<file path="src/rtl/uart_rx_fifo.sv">
// UART receiver with configurable frame format, mid-bit sampling and parity/framing checks,
// feeding a first-word-fall-through FIFO that the CPU reads through 'out' and pops with 'load'.
module uart_rx_fifo #(
  parameter int CLKS_PER_BIT = 217,
  parameter int DATA_BITS    = 8,
  parameter int PARITY       = 0,
  parameter int STOP_BITS    = 1,
  parameter int FIFO_DEPTH   = 16
) (
  input  logic                        clk,
  input  logic                        clear,
  input  logic                        RX,
  input  logic                        load,
  output logic [15:0]                 out,
  output logic [$clog2(FIFO_DEPTH):0] count,
  output logic                        overrun
);
  localparam int CW = $clog2(CLKS_PER_BIT);
  localparam int PW = $clog2(FIFO_DEPTH);
  localparam logic [CW-1:0] HALF_M1   = CW'(CLKS_PER_BIT / 2 - 1);
  localparam logic [CW-1:0] BIT_M1    = CW'(CLKS_PER_BIT - 1);
  localparam logic [3:0]    LAST_DATA = 4'(DATA_BITS - 1);
  localparam logic [3:0]    LAST_STOP = 4'(STOP_BITS - 1);
  localparam logic [PW:0]   DEPTH_C   = (PW+1)'(FIFO_DEPTH);
  localparam logic [15:0]   EMPTY_W   = 16'h8000;

  typedef enum logic [2:0] {S_IDLE, S_START, S_DATA, S_PARITY, S_STOP, S_BREAK} state_t;

  state_t        state_q, state_d;
  logic [1:0]    sync_q, sync_d;
  logic [CW-1:0] cnt_q, cnt_d;
  logic [3:0]    idx_q, idx_d;
  logic [7:0]    shift_q, shift_d;
  logic          perr_q, perr_d, ferr_q, ferr_d;
  logic          rxs, tick, push;
  logic [15:0]   push_w;

  logic [15:0]   mem_q [FIFO_DEPTH];
  logic [PW-1:0] wr_q, wr_d, rd_q, rd_d;
  logic [PW:0]   count_q, count_d, rem;
  logic [15:0]   out_q, out_d;
  logic          ovr_q, ovr_d, pop, full, wr_en;

  assign sync_d = {sync_q[0], RX};
  assign rxs    = sync_q[1];
  assign tick   = (cnt_q == BIT_M1);

  always_comb begin
    state_d = state_q;
    cnt_d   = cnt_q;
    idx_d   = idx_q;
    shift_d = shift_q;
    perr_d  = perr_q;
    ferr_d  = ferr_q;
    push    = 1'b0;
    case (state_q)
      S_IDLE: if (!rxs) begin
        state_d = S_START;
        cnt_d   = '0;
      end
      S_START: begin
        if (cnt_q == HALF_M1) begin
          cnt_d   = '0;
          idx_d   = '0;
          shift_d = '0;
          perr_d  = 1'b0;
          ferr_d  = 1'b0;
          state_d = rxs ? S_IDLE : S_DATA;
        end else cnt_d = cnt_q + CW'(1);
      end
      S_DATA: begin
        cnt_d = tick ? '0 : cnt_q + CW'(1);
        if (tick) begin
          // LSB first: each new bit enters at the top of the DATA_BITS-wide window.
          shift_d = {1'b0, shift_q[7:1]};
          shift_d[DATA_BITS-1] = rxs;
          idx_d = idx_q + 4'd1;
          if (idx_q == LAST_DATA) begin
            idx_d   = '0;
            state_d = (PARITY != 0) ? S_PARITY : S_STOP;
          end
        end
      end
      S_PARITY: begin
        cnt_d = tick ? '0 : cnt_q + CW'(1);
        if (tick) begin
          perr_d  = ((^shift_q) ^ rxs) != (PARITY == 1);
          state_d = S_STOP;
        end
      end
      S_STOP: begin
        cnt_d = tick ? '0 : cnt_q + CW'(1);
        if (tick) begin
          if (!rxs) ferr_d = 1'b1;
          idx_d = idx_q + 4'd1;
          if (idx_q == LAST_STOP) begin
            push    = 1'b1;
            idx_d   = '0;
            state_d = ferr_d ? S_BREAK : S_IDLE;
          end
        end
      end
      S_BREAK: if (rxs) state_d = S_IDLE;
      default: state_d = S_IDLE;
    endcase
    push_w = {1'b0, ferr_d, perr_q, 5'b0, shift_q};
  end

  always_comb begin
    pop     = load && (count_q != '0);
    full    = (count_q == DEPTH_C);
    wr_en   = push && (!full || pop);
    ovr_d   = ovr_q || (push && full && !pop);
    wr_d    = wr_en ? wr_q + PW'(1) : wr_q;
    rd_d    = pop ? rd_q + PW'(1) : rd_q;
    count_d = count_q;
    if (wr_en && !pop)      count_d = count_q + (PW+1)'(1);
    else if (pop && !wr_en) count_d = count_q - (PW+1)'(1);
    // Head after this edge: an older entry if one survives the pop, else the incoming word.
    rem   = pop ? count_q - (PW+1)'(1) : count_q;
    out_d = EMPTY_W;
    if (rem != '0)  out_d = mem_q[rd_d];
    else if (wr_en) out_d = push_w;
  end

  always_ff @(posedge clk) begin
    if (clear) begin
      state_q <= S_IDLE;
      sync_q  <= 2'b11;
      cnt_q   <= '0;
      idx_q   <= '0;
      shift_q <= '0;
      perr_q  <= 1'b0;
      ferr_q  <= 1'b0;
      wr_q    <= '0;
      rd_q    <= '0;
      count_q <= '0;
      out_q   <= EMPTY_W;
      ovr_q   <= 1'b0;
    end else begin
      state_q <= state_d;
      sync_q  <= sync_d;
      cnt_q   <= cnt_d;
      idx_q   <= idx_d;
      shift_q <= shift_d;
      perr_q  <= perr_d;
      ferr_q  <= ferr_d;
      wr_q    <= wr_d;
      rd_q    <= rd_d;
      count_q <= count_d;
      out_q   <= out_d;
      ovr_q   <= ovr_d;
    end
  end

  always_ff @(posedge clk) begin
    if (!clear && wr_en) mem_q[wr_q] <= push_w;
  end

  assign out     = out_q;
  assign count   = count_q;
  assign overrun = ovr_q;
endmodule
</file>
<file path="config.mk">
export PLATFORM = ihp-sg13g2
export DESIGN_NAME = uart_rx_fifo
export DESIGN_NICKNAME = d
export VERILOG_FILES = /design/src/rtl/uart_rx_fifo.sv
export SDC_FILE = /design/constraint.sdc
export NUM_CORES = 1
export LEC_CHECK = 0
export ABC_AREA = 1
export ABC_CLOCK_PERIOD_IN_PS = 2000
export BUFFER_PORTS_ARGS = -buffer_cell sg13g2_buf_2
export CELL_PAD_IN_SITES_DETAIL_PLACEMENT = 1
export CELL_PAD_IN_SITES_GLOBAL_PLACEMENT = 1
export CORE_UTILIZATION = 50
export CTS_CLUSTER_DIAMETER = 80
export DETAILED_ROUTE_END_ITERATION = 7
export PLACE_DENSITY_LB_ADDON = 0.2
export SYNTH_ARGS = -nofsm -noshare
export SYNTH_HDL_FRONTEND = slang
export SYNTH_SLANG_ARGS = --single-unit
</file>
<file path="constraint.sdc">
create_clock -name clk -period 2 [get_ports clk]
set_input_delay 0.2 -clock clk [delete_from_list [all_inputs] [get_ports clk]]
set_output_delay 0.2 -clock clk [all_outputs]
set_load 0.02 [all_outputs]
</file>
==> results of run 1 <==
## power groups by stage
| stage | clock network (mW) | logic, mW | registers [mW] |
|---|---|---|---|
| after global placement | 0 | 2.00 | 6.11 |
| final | 3.45 | 2.15 | 6.07 |
| after floorplan | 0 | 1.34 | 6.13 |
| after detailed placement | 0 | 2.05 | 6.11 |
| after global routing | 3.63 | 2.39 | 6.08 |
| after CTS | 3.47 | 2.07 | 6.07 |
## registers in the layout, indices dropped and copies added (netlist names)
name,flops
mem_q,160
out,11
cnt_q,8
shift_q,8
count,5
idx_q,4
rd_q,4
wr_q,4
state_q,3
sync_q,2
ferr_q,1
overrun,1
perr_q,1
## cells by family (layout without fill, tap and decap cells)
group | after synthesis | after routing
compound gates | 261 | 261
simple gates | 613 | 613
buf+inv | 184 | 308
xor+xnor | 12 | 12
flops | 212 | 212
other cells | 2 | 217
## what timing repair did
action,4_1_cts,5_1_grt
setup endpoints to repair,1,11
pin swaps,0,8
resized for setup,1,15
setup buffers,0,15
## layout make-up
type,instances,area share [%]
clock buffers,33,5.93
multi-input cells,886,33.5
repair buffers,189,7.40
flip-flops and latches,212,44.4
clock inverters,4,0.0930
tie cells,217,6.73
inverters,82,2.00
## cells in the mapped netlist (5+ instances only)
cell type  count  share of area, %
nand2_1      243               8.9
dfrbpq_1     212                52
o21ai_1      200               9.2
nand3_1      143               6.6
nand2b_1      82               3.8
inv_1         72               2.0
a21oi_1       57               2.6
nor2_1        54               2.0
buf_2         43               2.0
nand3b_1      43               2.8
buf_1         34               1.2
buf_4         18               1.3
nor3_1        12              0.55
nand2_2       10              0.55
inv_2          9              0.33
xnor2_1        9              0.66
buf_8          6              0.71
nor3_2         6              0.49
nor2b_1        5              0.23
nor4_1         5              0.27
## worst max-delay path: stages, from the launching register on
cell and delay, ns:
dfrbpq_2 0.20, nor2_2 0.11, nand3_1 0.15, buf_1 0.10
nand2_1 0.06, nand2b_1 0.08, nand2_2 0.05, buf_2 0.14
buf_8 0.11, buf_1 0.18, nand3_1 0.12, nand3_1 0.06
nand3_1 0.11, nand2_1 0.07, nand2_1 0.07, a21oi_1 0.10
## routing by layer
layer | GRT usage [%] | routed length, µm
Metal5 | 0 | 0
Metal2 | 25.6 | 23200
Metal4 | 0.263 | 1030
Metal3 | 15.3 | 17600
## path summary, 6_finish.rpt
check	slack (ns)	from	endpoint	cells after the start
setup reg to reg	0.11	count[2]	out[13]	15
hold / removal	0.06	RX	sync_q[0]	2
hold reg to reg	0.27	sync_q[0]	sync_q[1]	1
setup / recovery	0.11	count[2]	out[13]	15
## metrics by stage
stage | utilization (%) | power (mW)
detailed placement | 56.0 | 8.16
CTS | 59.6 | 11.6
finish | 60.1 | 11.7
global placement | 56.0 | 8.11
global route | 60.1 | 12.1
floorplan | - | 7.47
==> summary.txt, run 1 <==
Run status
  • Status: finished, final reports clean

Setup path
  • WP data required: 2.16 ns
  • WP data arrival: 2.05 ns
  • CP endpoint kind: flip-flop
  • Critical path class: reg2reg
  • Peak fanout along the critical path: 8
  • Worst Setup Start Kind: flip-flop

Global routing
  • First-pass GRT wire length: 65200 µm
  • Largest net degree at the start of global routing: 9
  • GR Overflow Total: 0
  • Gr usage total: 10.0%
  • Initial antenna violation count: 0
  • Vias in the first global route: 9706

Die
  • Rows: 52
  • DIE WIDTH: 234 µm
  • Core box area: 39000 µm²
  • Tap cells: 0
  • Starting Density: 50.8%
  • Die area: 54700 µm²
  • IO Pins: 26
  • Die H: 234 µm

CTS
  • Clock-pin slew on the worst setup and hold paths: 0.03 ns
  • Max clock buf depth: 3
  • TritonCTS buffer count: 32
  • Hold buffers post-CTS: 0
  • H-tree levels: 2
  • Clock Tree Root: buf_8
  • Clock sinks: 212
  • Clk Latency, worst-skew pair: 0.31 ns
  • CTS tree: built

Pwr
  • Internal Power: 8.87 mW
  • Power Density: 498 nW/µm²
  • Max VDD drop: 7.23 mV
  • Switching share of power: 23.9%
  • Leak Pwr: 914 nW
  • Reg power frac: 52.0%
  • P_sw: 2.79 mW
  • Clock power frac: 29.6%
  • Comb power frac: 18.4%

Routing
  • Initial DRC Count: 496
  • DRT antenna net count: 0
  • DRC viols: 0
  • WL per Instance: 25.8 µm
  • Drt total wl: 41900 µm
  • DR vias: 9236
  • First drt pass iteration count: 4
  • Vias per cell: 5.69

Layout
  • Layout area overhead: 18.3%
  • Multi-input logic area: 7850 µm²
  • # diodes: 0
  • Leading cell type in the layout, fill and taps excluded: nand2_1
  • Design Area, Final: 23400 µm²
  • Most frequent cells in the layout: nand2_1, tiehi, dfrbpq_1, o21ai_1, nand3_1
  • FILL cells: 2652
  • Ratio of cells with drive above 1 in the final layout: 8.87%
  • Register area: 10400 µm²
  • Final Non-Filler Cells: 1623
  • Final net count: 1624

STA
  • Max-fanout violation count: 0
  • Worst slew pin tran: 0.264 ns
  • Final hold vios: 0
  • Final Cycle Share: 94.3%
  • Final Max Slew Viols: 0
  • Fmax: 0.530 GHz
  • Setup_tns: 0 ns
  • Final Skew: 0.0136 ns
  • Fin worst setup slack: 0.113 ns
  • Slew headroom: 89.5%
  • Hold_ws: 0.0618 ns
  • Final Critical Period: 1.89 ns
  • Final setup fails: 0

Synthesis
  • Register bit count reported by yosys: 212
  • Mux cell area share after synthesis: 0%
  • Commonest register cell after synthesis: dfrbpq_1
  • Simple logic cell fraction of the synthesized area: 26.7%
  • Library cells used by synthesis: 33
  • Post-synthesis compound-gate area fraction: 12.0%
  • Ys Warns: 1
  • Avg Cell Area, Syn: 15.4 µm²
  • Post-synthesis sequential area ratio: 52.5%
  • Cell Area, Synth: 19800 µm²
  • Combinational family with the most area after synthesis: simple AND/OR/NAND/NOR gates
  • Syn Inst Count: 1284
  • Xor/xnor share of the synthesized area: 0.880%

Placed design
  • HPWL after detailed placement: 32100 µm
  • DP Worst Slack: -0.0105 ns
  • I/O Buffers: 20
  • Placed Cells: 1571
  • Routability cong.: 0.470
  • Placed standard-cell area: 21800 µm²

Worst hold path
  • Hold WC Path Type: in2reg

Flow run
  • Max cap viols: 0
Power figures use the tool's default switching activity.
==> inputs of run 2 (changes only) <==
--- a/config.mk
+++ b/config.mk
@@ -5,12 +5,12 @@
 export SDC_FILE = /design/constraint.sdc
 export NUM_CORES = 1
 export LEC_CHECK = 0
-export ABC_AREA = 1
 export ABC_CLOCK_PERIOD_IN_PS = 2000
 export BUFFER_PORTS_ARGS = -buffer_cell sg13g2_buf_2
+export CAP_MARGIN = 20
 export CELL_PAD_IN_SITES_DETAIL_PLACEMENT = 1
 export CELL_PAD_IN_SITES_GLOBAL_PLACEMENT = 1
-export CORE_UTILIZATION = 50
+export CORE_UTILIZATION = 33
 export CTS_CLUSTER_DIAMETER = 80
 export DETAILED_ROUTE_END_ITERATION = 7
 export PLACE_DENSITY_LB_ADDON = 0.2
==> summary.txt, run 2 <==
Placed design
  • Routability cong.: 0.471 (+0.36%)
  • DP Worst Slack: 0.0879 ns (+0.0983 ns)
  • Placed Cells: 1414 (-10%)
  • I/O Buffers: 20 (unchanged)
  • Placed standard-cell area: 24200 µm² (+11%)
  • HPWL after detailed placement: 37900 µm (+18%)

Run status
  • Status: finished, final reports clean

Pwr
  • Internal Power: 9.70 mW (+9.4%)
  • Clock power frac: 34.7% (+5.1 points)
  • Power Density: 478 nW/µm² (-4.0%)
  • Max VDD drop: 6.39 mV (-12%)
  • P_sw: 2.77 mW (-0.84%)
  • Leak Pwr: 2580 nW (+180%)
  • Reg power frac: 47.8% (-4.2 points)
  • Total chip power: 12.5 mW (+6.9%)
  • Switching share of power: 22.2% (-1.7 points)
  • Comb power frac: 17.4% (-1.0 points)

Layout
  • Leading cell type in the layout, fill and taps excluded: mux2_1
  • Design Area, Final: 26100 µm² (+11%)
  • Final Non-Filler Cells: 1475 (-9.1%)
  • Final net count: 1466 (-9.7%)
  • Max reg flops: 160 (unchanged)
  • Multi-input logic area: 10600 µm² (+35%)
  • Reg with most FFs: mem_q
  • Ratio of cells with drive above 1 in the final layout: 9.56% (+0.69 points)
  • FILL cells: 4504 (+70%)
  • Register area: 10400 µm² (about the same)
  • # diodes: 0 (unchanged)
  • Layout area overhead: 15.9%
  • Most frequent cells in the layout: mux2_1, dfrbpq_1, tiehi, buf_1, nor2_1

Setup path
  • Critical-path top delay cell: nor4_2
  • Critical path class: reg2reg
  • WP data required: 2.17 ns (about the same)
  • Peak fanout along the critical path: 8 (unchanged)
  • CP endpoint kind: flip-flop
  • CP Cell Sequence: nor4_2, a21oi_2, buf_4, mux2_1, a221oi_1, nor2_1, nor4_2, a21o_1
  • WP buf/inv: 1 (-3)
  • CP peak stage delay: 0.33 ns (+0.13 ns)
  • WP data arrival: 2.06 ns (about the same)
  • Worst Setup Start Kind: flip-flop
  • Largest delay share family, worst path: compound AO/OA/AOI/OAI gates
  • Most common cell on crit path: nor4_2

Die
  • Core box area: 67000 µm² (+72%)
  • DIE WIDTH: 296 µm (+27%)
  • Tap cells: 0 (unchanged)
  • IO Pins: 26 (unchanged)
  • Starting Density: 33.6% (-17 points)
  • Die area: 87700 µm² (+60%)
  • Rows: 68 (+31%)
  • Die H: 296 µm (+27%)

CTS
  • Post-cts resize count: 0 (-1)
  • CTS tree: built
  • Clock Tree Root: buf_8
  • Clk Latency, worst-skew pair: 0.30 ns (about the same)
  • Hold buffers post-CTS: 0 (unchanged)
  • Clock-pin slew on the worst setup and hold paths: 0.03 ns (about the same)
  • Max clock buf depth: 3 (unchanged)
  • TritonCTS buffer count: 40 (+25%)
  • H-tree levels: 3 (+1)
  • Clock sinks: 212 (unchanged)
  • Setup bufs post-CTS: 0 (unchanged)

Routing
  • DRT antenna net count: 0 (unchanged)
  • Wl on Metal2: 26400 µm (+14%)
  • Initial DRC Count: 422 (-15%)
  • Drt total wl: 49000 µm (+17%)
  • DR vias: 8951 (-3.1%)
  • Top layer in use: Metal4
  • Routed wl Metal4: 1000 µm (-2.6%)
  • WL Metal3: 21600 µm (+23%)
  • DRC viols: 0 (unchanged)
  • WL per Instance: 33.2 µm (+29%)
  • First drt pass iteration count: 4 (unchanged)
  • Vias per cell: 6.07 (+6.6%)

STA
  • Final hold vios: 0 (unchanged)
  • Fmax: 0.531 GHz (+0.14%)
  • Slew headroom: 82.9% (-6.6 points)
  • Final setup fails: 0 (unchanged)
  • Final Critical Period: 1.88 ns (-0.00260 ns)
  • Worst slew pin tran: 0.430 ns (+0.166 ns)
  • Fin worst setup slack: 0.116 ns (+0.00260 ns)
  • Max-fanout violation count: 0 (unchanged)
  • Final Max Slew Viols: 0 (unchanged)
  • Unrepaired setup endpoints after global routing: true
  • Final Skew: 0.00974 ns (-0.00383 ns)
  • Final Cycle Share: 94.2% (-0.13 points)

Synthesis
  • Largest cells by area after synthesis: dfrbpq_1, mux2_1, nor2_1
  • Post-synthesis sequential area ratio: 46.1% (-6.3 points)
  • Syn Inst Count: 1150 (-10%)
  • Most frequent cell after synthesis: mux2_1
  • Avg Cell Area, Syn: 19.6 µm² (+27%)
  • Register bit count reported by yosys: 212 (unchanged)
  • Cell Area, Synth: 22500 µm² (+14%)
  • Top cells by count, synth: mux2_1, dfrbpq_1, nor2_1
  • Ys Warns: 1 (unchanged)
  • Library cells used by synthesis: 40 (+21%)
  • Area leader, netlist: dfrbpq_1
  • Yosys top cell area share: 46.1% (-6.3 points)
  • Commonest register cell after synthesis: dfrbpq_1

Global routing
  • Vias in the first global route: 9804 (+1.0%)
  • First-pass GRT wire length: 73900 µm (+13%)
  • Largest net degree at the start of global routing: 9 (unchanged)
  • Gr usage total: 7.30% (-2.7 points)
  • GR Overflow Total: 0 (unchanged)
  • Initial antenna violation count: 0 (unchanged)

Flow run
  • Max cap viols: 0 (unchanged)

Worst hold path
  • Hold WC Path Type: in2reg
run 2: final timing paths:
check / start / endpoint / cells past startpoint / slack [ns]
setup / recovery: count[0] / out[4] / 8 / 0.12
hold / removal: RX / sync_q[0] / 2 / 0.07
setup reg to reg: count[0] / out[4] / 8 / 0.12
hold reg to reg: sync_q[0] / sync_q[1] / 1 / 0.28
run 2: logic make-up after synthesis:
family,share of synthesized area (%)
XOR/XNOR,2.00
buffers and inverters,6.69
other,0.0645
flip-flops,46.1
multiplexers,24.6
AO/OA/AOI/OAI,6.61
AND/OR/NAND/NOR,13.9
run 2: metrics by stage:
step | util [%] | setup TNS (ns) | hold WS (ns)
3_5_place_dp | 36.1 | 0 | 0.273
3_3_place_gp | 36.1 | 0 | 0.270
5_1_grt | 38.9 | -0.0218 | 0.0198
4_1_cts | 38.9 | 0 | 0.0290
6_report | 38.9 | 0 | 0.0661
2_1_floorplan | - | 0 | 0.266
run 2: final cells by class:
type,instances,share of cell area (%)
Multi-Input combinational cell,800,40.7
Sequential cell,212,39.8
Clock buffer,47,6.92
Tie cell,217,6.04
Timing Repair Buffer,170,5.88
Inverter,21,0.459
Clock inverter,8,0.236
run 2: per-layer routing:
| metal | global-route usage [%] | vias to the layer above |
|---|---|---|
| Metal1 | - | 4667 |
| Metal2 | 17.9 | 4189 |
| Metal3 | 11.8 | 95 |
| Metal4 | 0.126 | 0 |
| Metal5 | 0 | - |
run 2: worst register-to-register path, stage delays in order (launching register included):
cell	delay, ns
dfrbpq_1	0.24
nor4_2	0.33
a21oi_2	0.28
buf_4	0.17
mux2_1	0.17
a221oi_1	0.23
nor2_1	0.13
nor4_2	0.10
a21o_1	0.10
run 2: power by group through the flow:
stage	combinational (mW)	sequential, mW	clock [mW]
CTS	2.16	5.96	4.39
floorplan	1.71	5.99	0
finish	2.17	5.96	4.33
global placement	2.13	6.01	0
global route	2.37	5.97	4.56
detailed placement	2.16	6.01	0
==> inputs of run 3 (changes only) <==
--- a/config.mk
+++ b/config.mk
@@ -5,7 +5,7 @@
 export SDC_FILE = /design/constraint.sdc
 export NUM_CORES = 1
 export LEC_CHECK = 0
-export ABC_CLOCK_PERIOD_IN_PS = 2000
+export ABC_CLOCK_PERIOD_IN_PS = 2320
 export BUFFER_PORTS_ARGS = -buffer_cell sg13g2_buf_2
 export CAP_MARGIN = 20
 export CELL_PAD_IN_SITES_DETAIL_PLACEMENT = 1
==> constraint.sdc (replaced) <==
create_clock -name clk -period 2.32 [get_ports clk]
set_input_delay 0.232 -clock clk [delete_from_list [all_inputs] [get_ports clk]]
set_output_delay 0.232 -clock clk [all_outputs]
set_load 0.02 [all_outputs]
==> summary.txt, run 3 (synthesis results as in run 2) <==
Layout
  • Final net count: 1450 (-1.1%)
  • Ratio of cells with drive above 1 in the final layout: 8.31% (-1.2 points)
  • Reg with most FFs: mem_q
  • # diodes: 0 (unchanged)
  • FILL cells: 4523 (+0.42%)
  • Register area: 10400 µm² (unchanged)
  • Leading cell type in the layout, fill and taps excluded: mux2_1
  • Multi-input logic area: 10600 µm² (unchanged)
  • Final core occ: 38.4% (-0.53 points)
  • Design Area, Final: 25700 µm² (-1.4%)
  • Max reg flops: 160 (unchanged)
  • Layout area overhead: 14.3%
  • Most frequent cells in the layout: mux2_1, dfrbpq_1, tiehi, buf_1, nor2_1

Setup path
  • CP peak stage delay: 0.28 ns (-0.05 ns)
  • Most common cell on crit path: mux2_1
  • Critical path class: reg2reg
  • CP endpoint kind: flip-flop
  • Peak fanout along the critical path: 8 (unchanged)
  • WP data arrival: 2.19 ns (+0.13 ns)
  • Critical-path top delay cell: dfrbpq_1
  • CP Cell Sequence: xnor2_1, buf_2, buf_1, buf_1, mux2_1, mux2_1, mux2_1, o21ai_1, nor4_2, a21o_1
  • WP data required: 2.48 ns (+0.31 ns)
  • Worst Setup Start Kind: flip-flop

Routing
  • WL per Instance: 33.1 µm (-0.30%)
  • DR vias: 8839 (-1.3%)
  • Initial DRC Count: 336 (-20%)
  • Vias per cell: 6.07 (about the same)
  • DRT antenna net count: 0 (unchanged)
  • Drt total wl: 48200 µm (-1.6%)
  • First drt pass iteration count: 4 (unchanged)
  • DRC viols: 0 (unchanged)

CTS
  • Hold buffers post-CTS: 0 (unchanged)
  • Clk Latency, worst-skew pair: 0.30 ns (about the same)
  • Clock Tree Root: buf_8
  • Setup bufs post-CTS: 0 (unchanged)
  • H-tree levels: 3 (unchanged)
  • Post-cts resize count: 0 (unchanged)
  • TritonCTS buffer count: 38 (-5.0%)
  • CTS tree: built
  • Max clock buf depth: 3 (unchanged)
  • Clock sinks: 212 (unchanged)
  • Clock-pin slew on the worst setup and hold paths: 0.03 ns (about the same)

Pwr
  • Power Density: 410 nW/µm² (-14%)
  • Leak Pwr: 2600 nW (+0.44%)
  • Max VDD drop: 5.09 mV (-20%)
  • Total chip power: 10.6 mW (-15%)

STA
  • Final setup fails: 0 (unchanged)
  • Final Max Slew Viols: 0 (unchanged)
  • Final Skew: 0.0180 ns (+0.00825 ns)
  • Fmax: 0.494 GHz (-6.8%)
  • Final hold vios: 0 (unchanged)
  • Setup_tns: 0 ns (unchanged)
  • Unrepaired setup endpoints after global routing: false
  • Max-fanout violation count: 0 (unchanged)
  • Final Critical Period: 2.02 ns (+0.139 ns)
  • Worst slew pin tran: 0.398 ns (-0.0322 ns)
  • Hold_ws: 0.0935 ns (+0.0273 ns)
  • Final Cycle Share: 87.2% (-7.0 points)
  • Slew headroom: 84.1% (+1.3 points)

Global routing
  • Gr usage total: 7.19% (-0.11 points)
  • Initial antenna violation count: 0 (unchanged)
  • First-pass GRT wire length: 72600 µm (-1.7%)
  • Vias in the first global route: 9613 (-1.9%)
  • GR Overflow Total: 0 (unchanged)
  • Largest net degree at the start of global routing: 9 (unchanged)

Die
  • Core box area: 67000 µm² (unchanged)
  • Tap cells: 0 (unchanged)
  • IO Pins: 26 (unchanged)
  • Starting Density: 33.6% (unchanged)
  • Die area: 87700 µm² (unchanged)
  • Die H: 296 µm (unchanged)
  • DIE WIDTH: 296 µm (unchanged)
  • Rows: 68 (unchanged)

Placed design
  • I/O Buffers: 20 (unchanged)
  • Routability cong.: 0.471 (unchanged)
  • Placed standard-cell area: 24000 µm² (-0.86%)
  • HPWL after detailed placement: 37200 µm (-1.8%)

Flow run
  • Max cap viols: 0 (unchanged)

Run status
  • Status: finished, final reports clean

Worst hold path
  • Hold WC Path Type: in2reg
[run 3: cell types whose count changed in the layout (fill, tap and decap cells not counted)]
| cell | previous run | this run |
|---|---|---|
| inv_1 | 20 | 22 |
| inv_2 | 7 | 4 |
| buf_8 | 25 | 13 |
| buf_4 | 8 | 6 |
| buf_1 | 108 | 107 |
| buf_2 | 44 | 41 |
[run 3: worst paths after layout]
path	from	end	slack [ns]	depth (start not counted)
worst min-delay path	RX	sync_q[0]	0.09	2
worst max register to register	rd_q[1]	out[0]	0.30	10
worst max-delay path	rd_q[1]	out[0]	0.30	10
worst min register to register	sync_q[0]	sync_q[1]	0.28	1
[run 3: area by class of cell]
| class | count | share of cell area [%] |
|---|---|---|
| inverters | 21 | 0.465 |
| repair buffers | 156 | 4.98 |
| flip-flops and latches | 212 | 40.4 |
| clock buffers | 43 | 6.65 |
| multi-input cells | 800 | 41.2 |
| clock inverters | 7 | 0.197 |
| tie cells | 217 | 6.12 |
[run 3: stage by stage]
step                      worst slack [ns]  std cells
after CTS                            0.310       1456
after global routing                 0.125       1456
final                                0.297       1456
after global placement               0.338       1406
after detailed placement             0.328       1406
after floorplan                      0.741       1365
[run 3: report_power, final]
group / internal (mW) / switching [mW]
clock: 2.36 / 1.20
sequential: 5.07 / 0.0586
combinational: 0.789 / 1.07
[run 3: per-layer routing]
metal / track usage (%) / vias up / wire length [µm]
Metal5: 0 / - / 0
Metal1: - / 4638 / -
Metal3: 11.5 / 93 / 21500
Metal4: 0.0873 / 0 / 756
Metal2: 17.7 / 4108 / 26000
[run 3: critical path, delay by kind of cell, from the launching register on]
| family | cells | cell delay (ns) |
|---|---|---|
| AOI/OAI and AO/OA | 2 | 0.28 |
| xor gates and xnor gates | 1 | 0.14 |
| buffers and inverters | 3 | 0.64 |
| DFF | 1 | 0.28 |
| muxes | 3 | 0.45 |
| and+or+nand+nor | 1 | 0.09 |
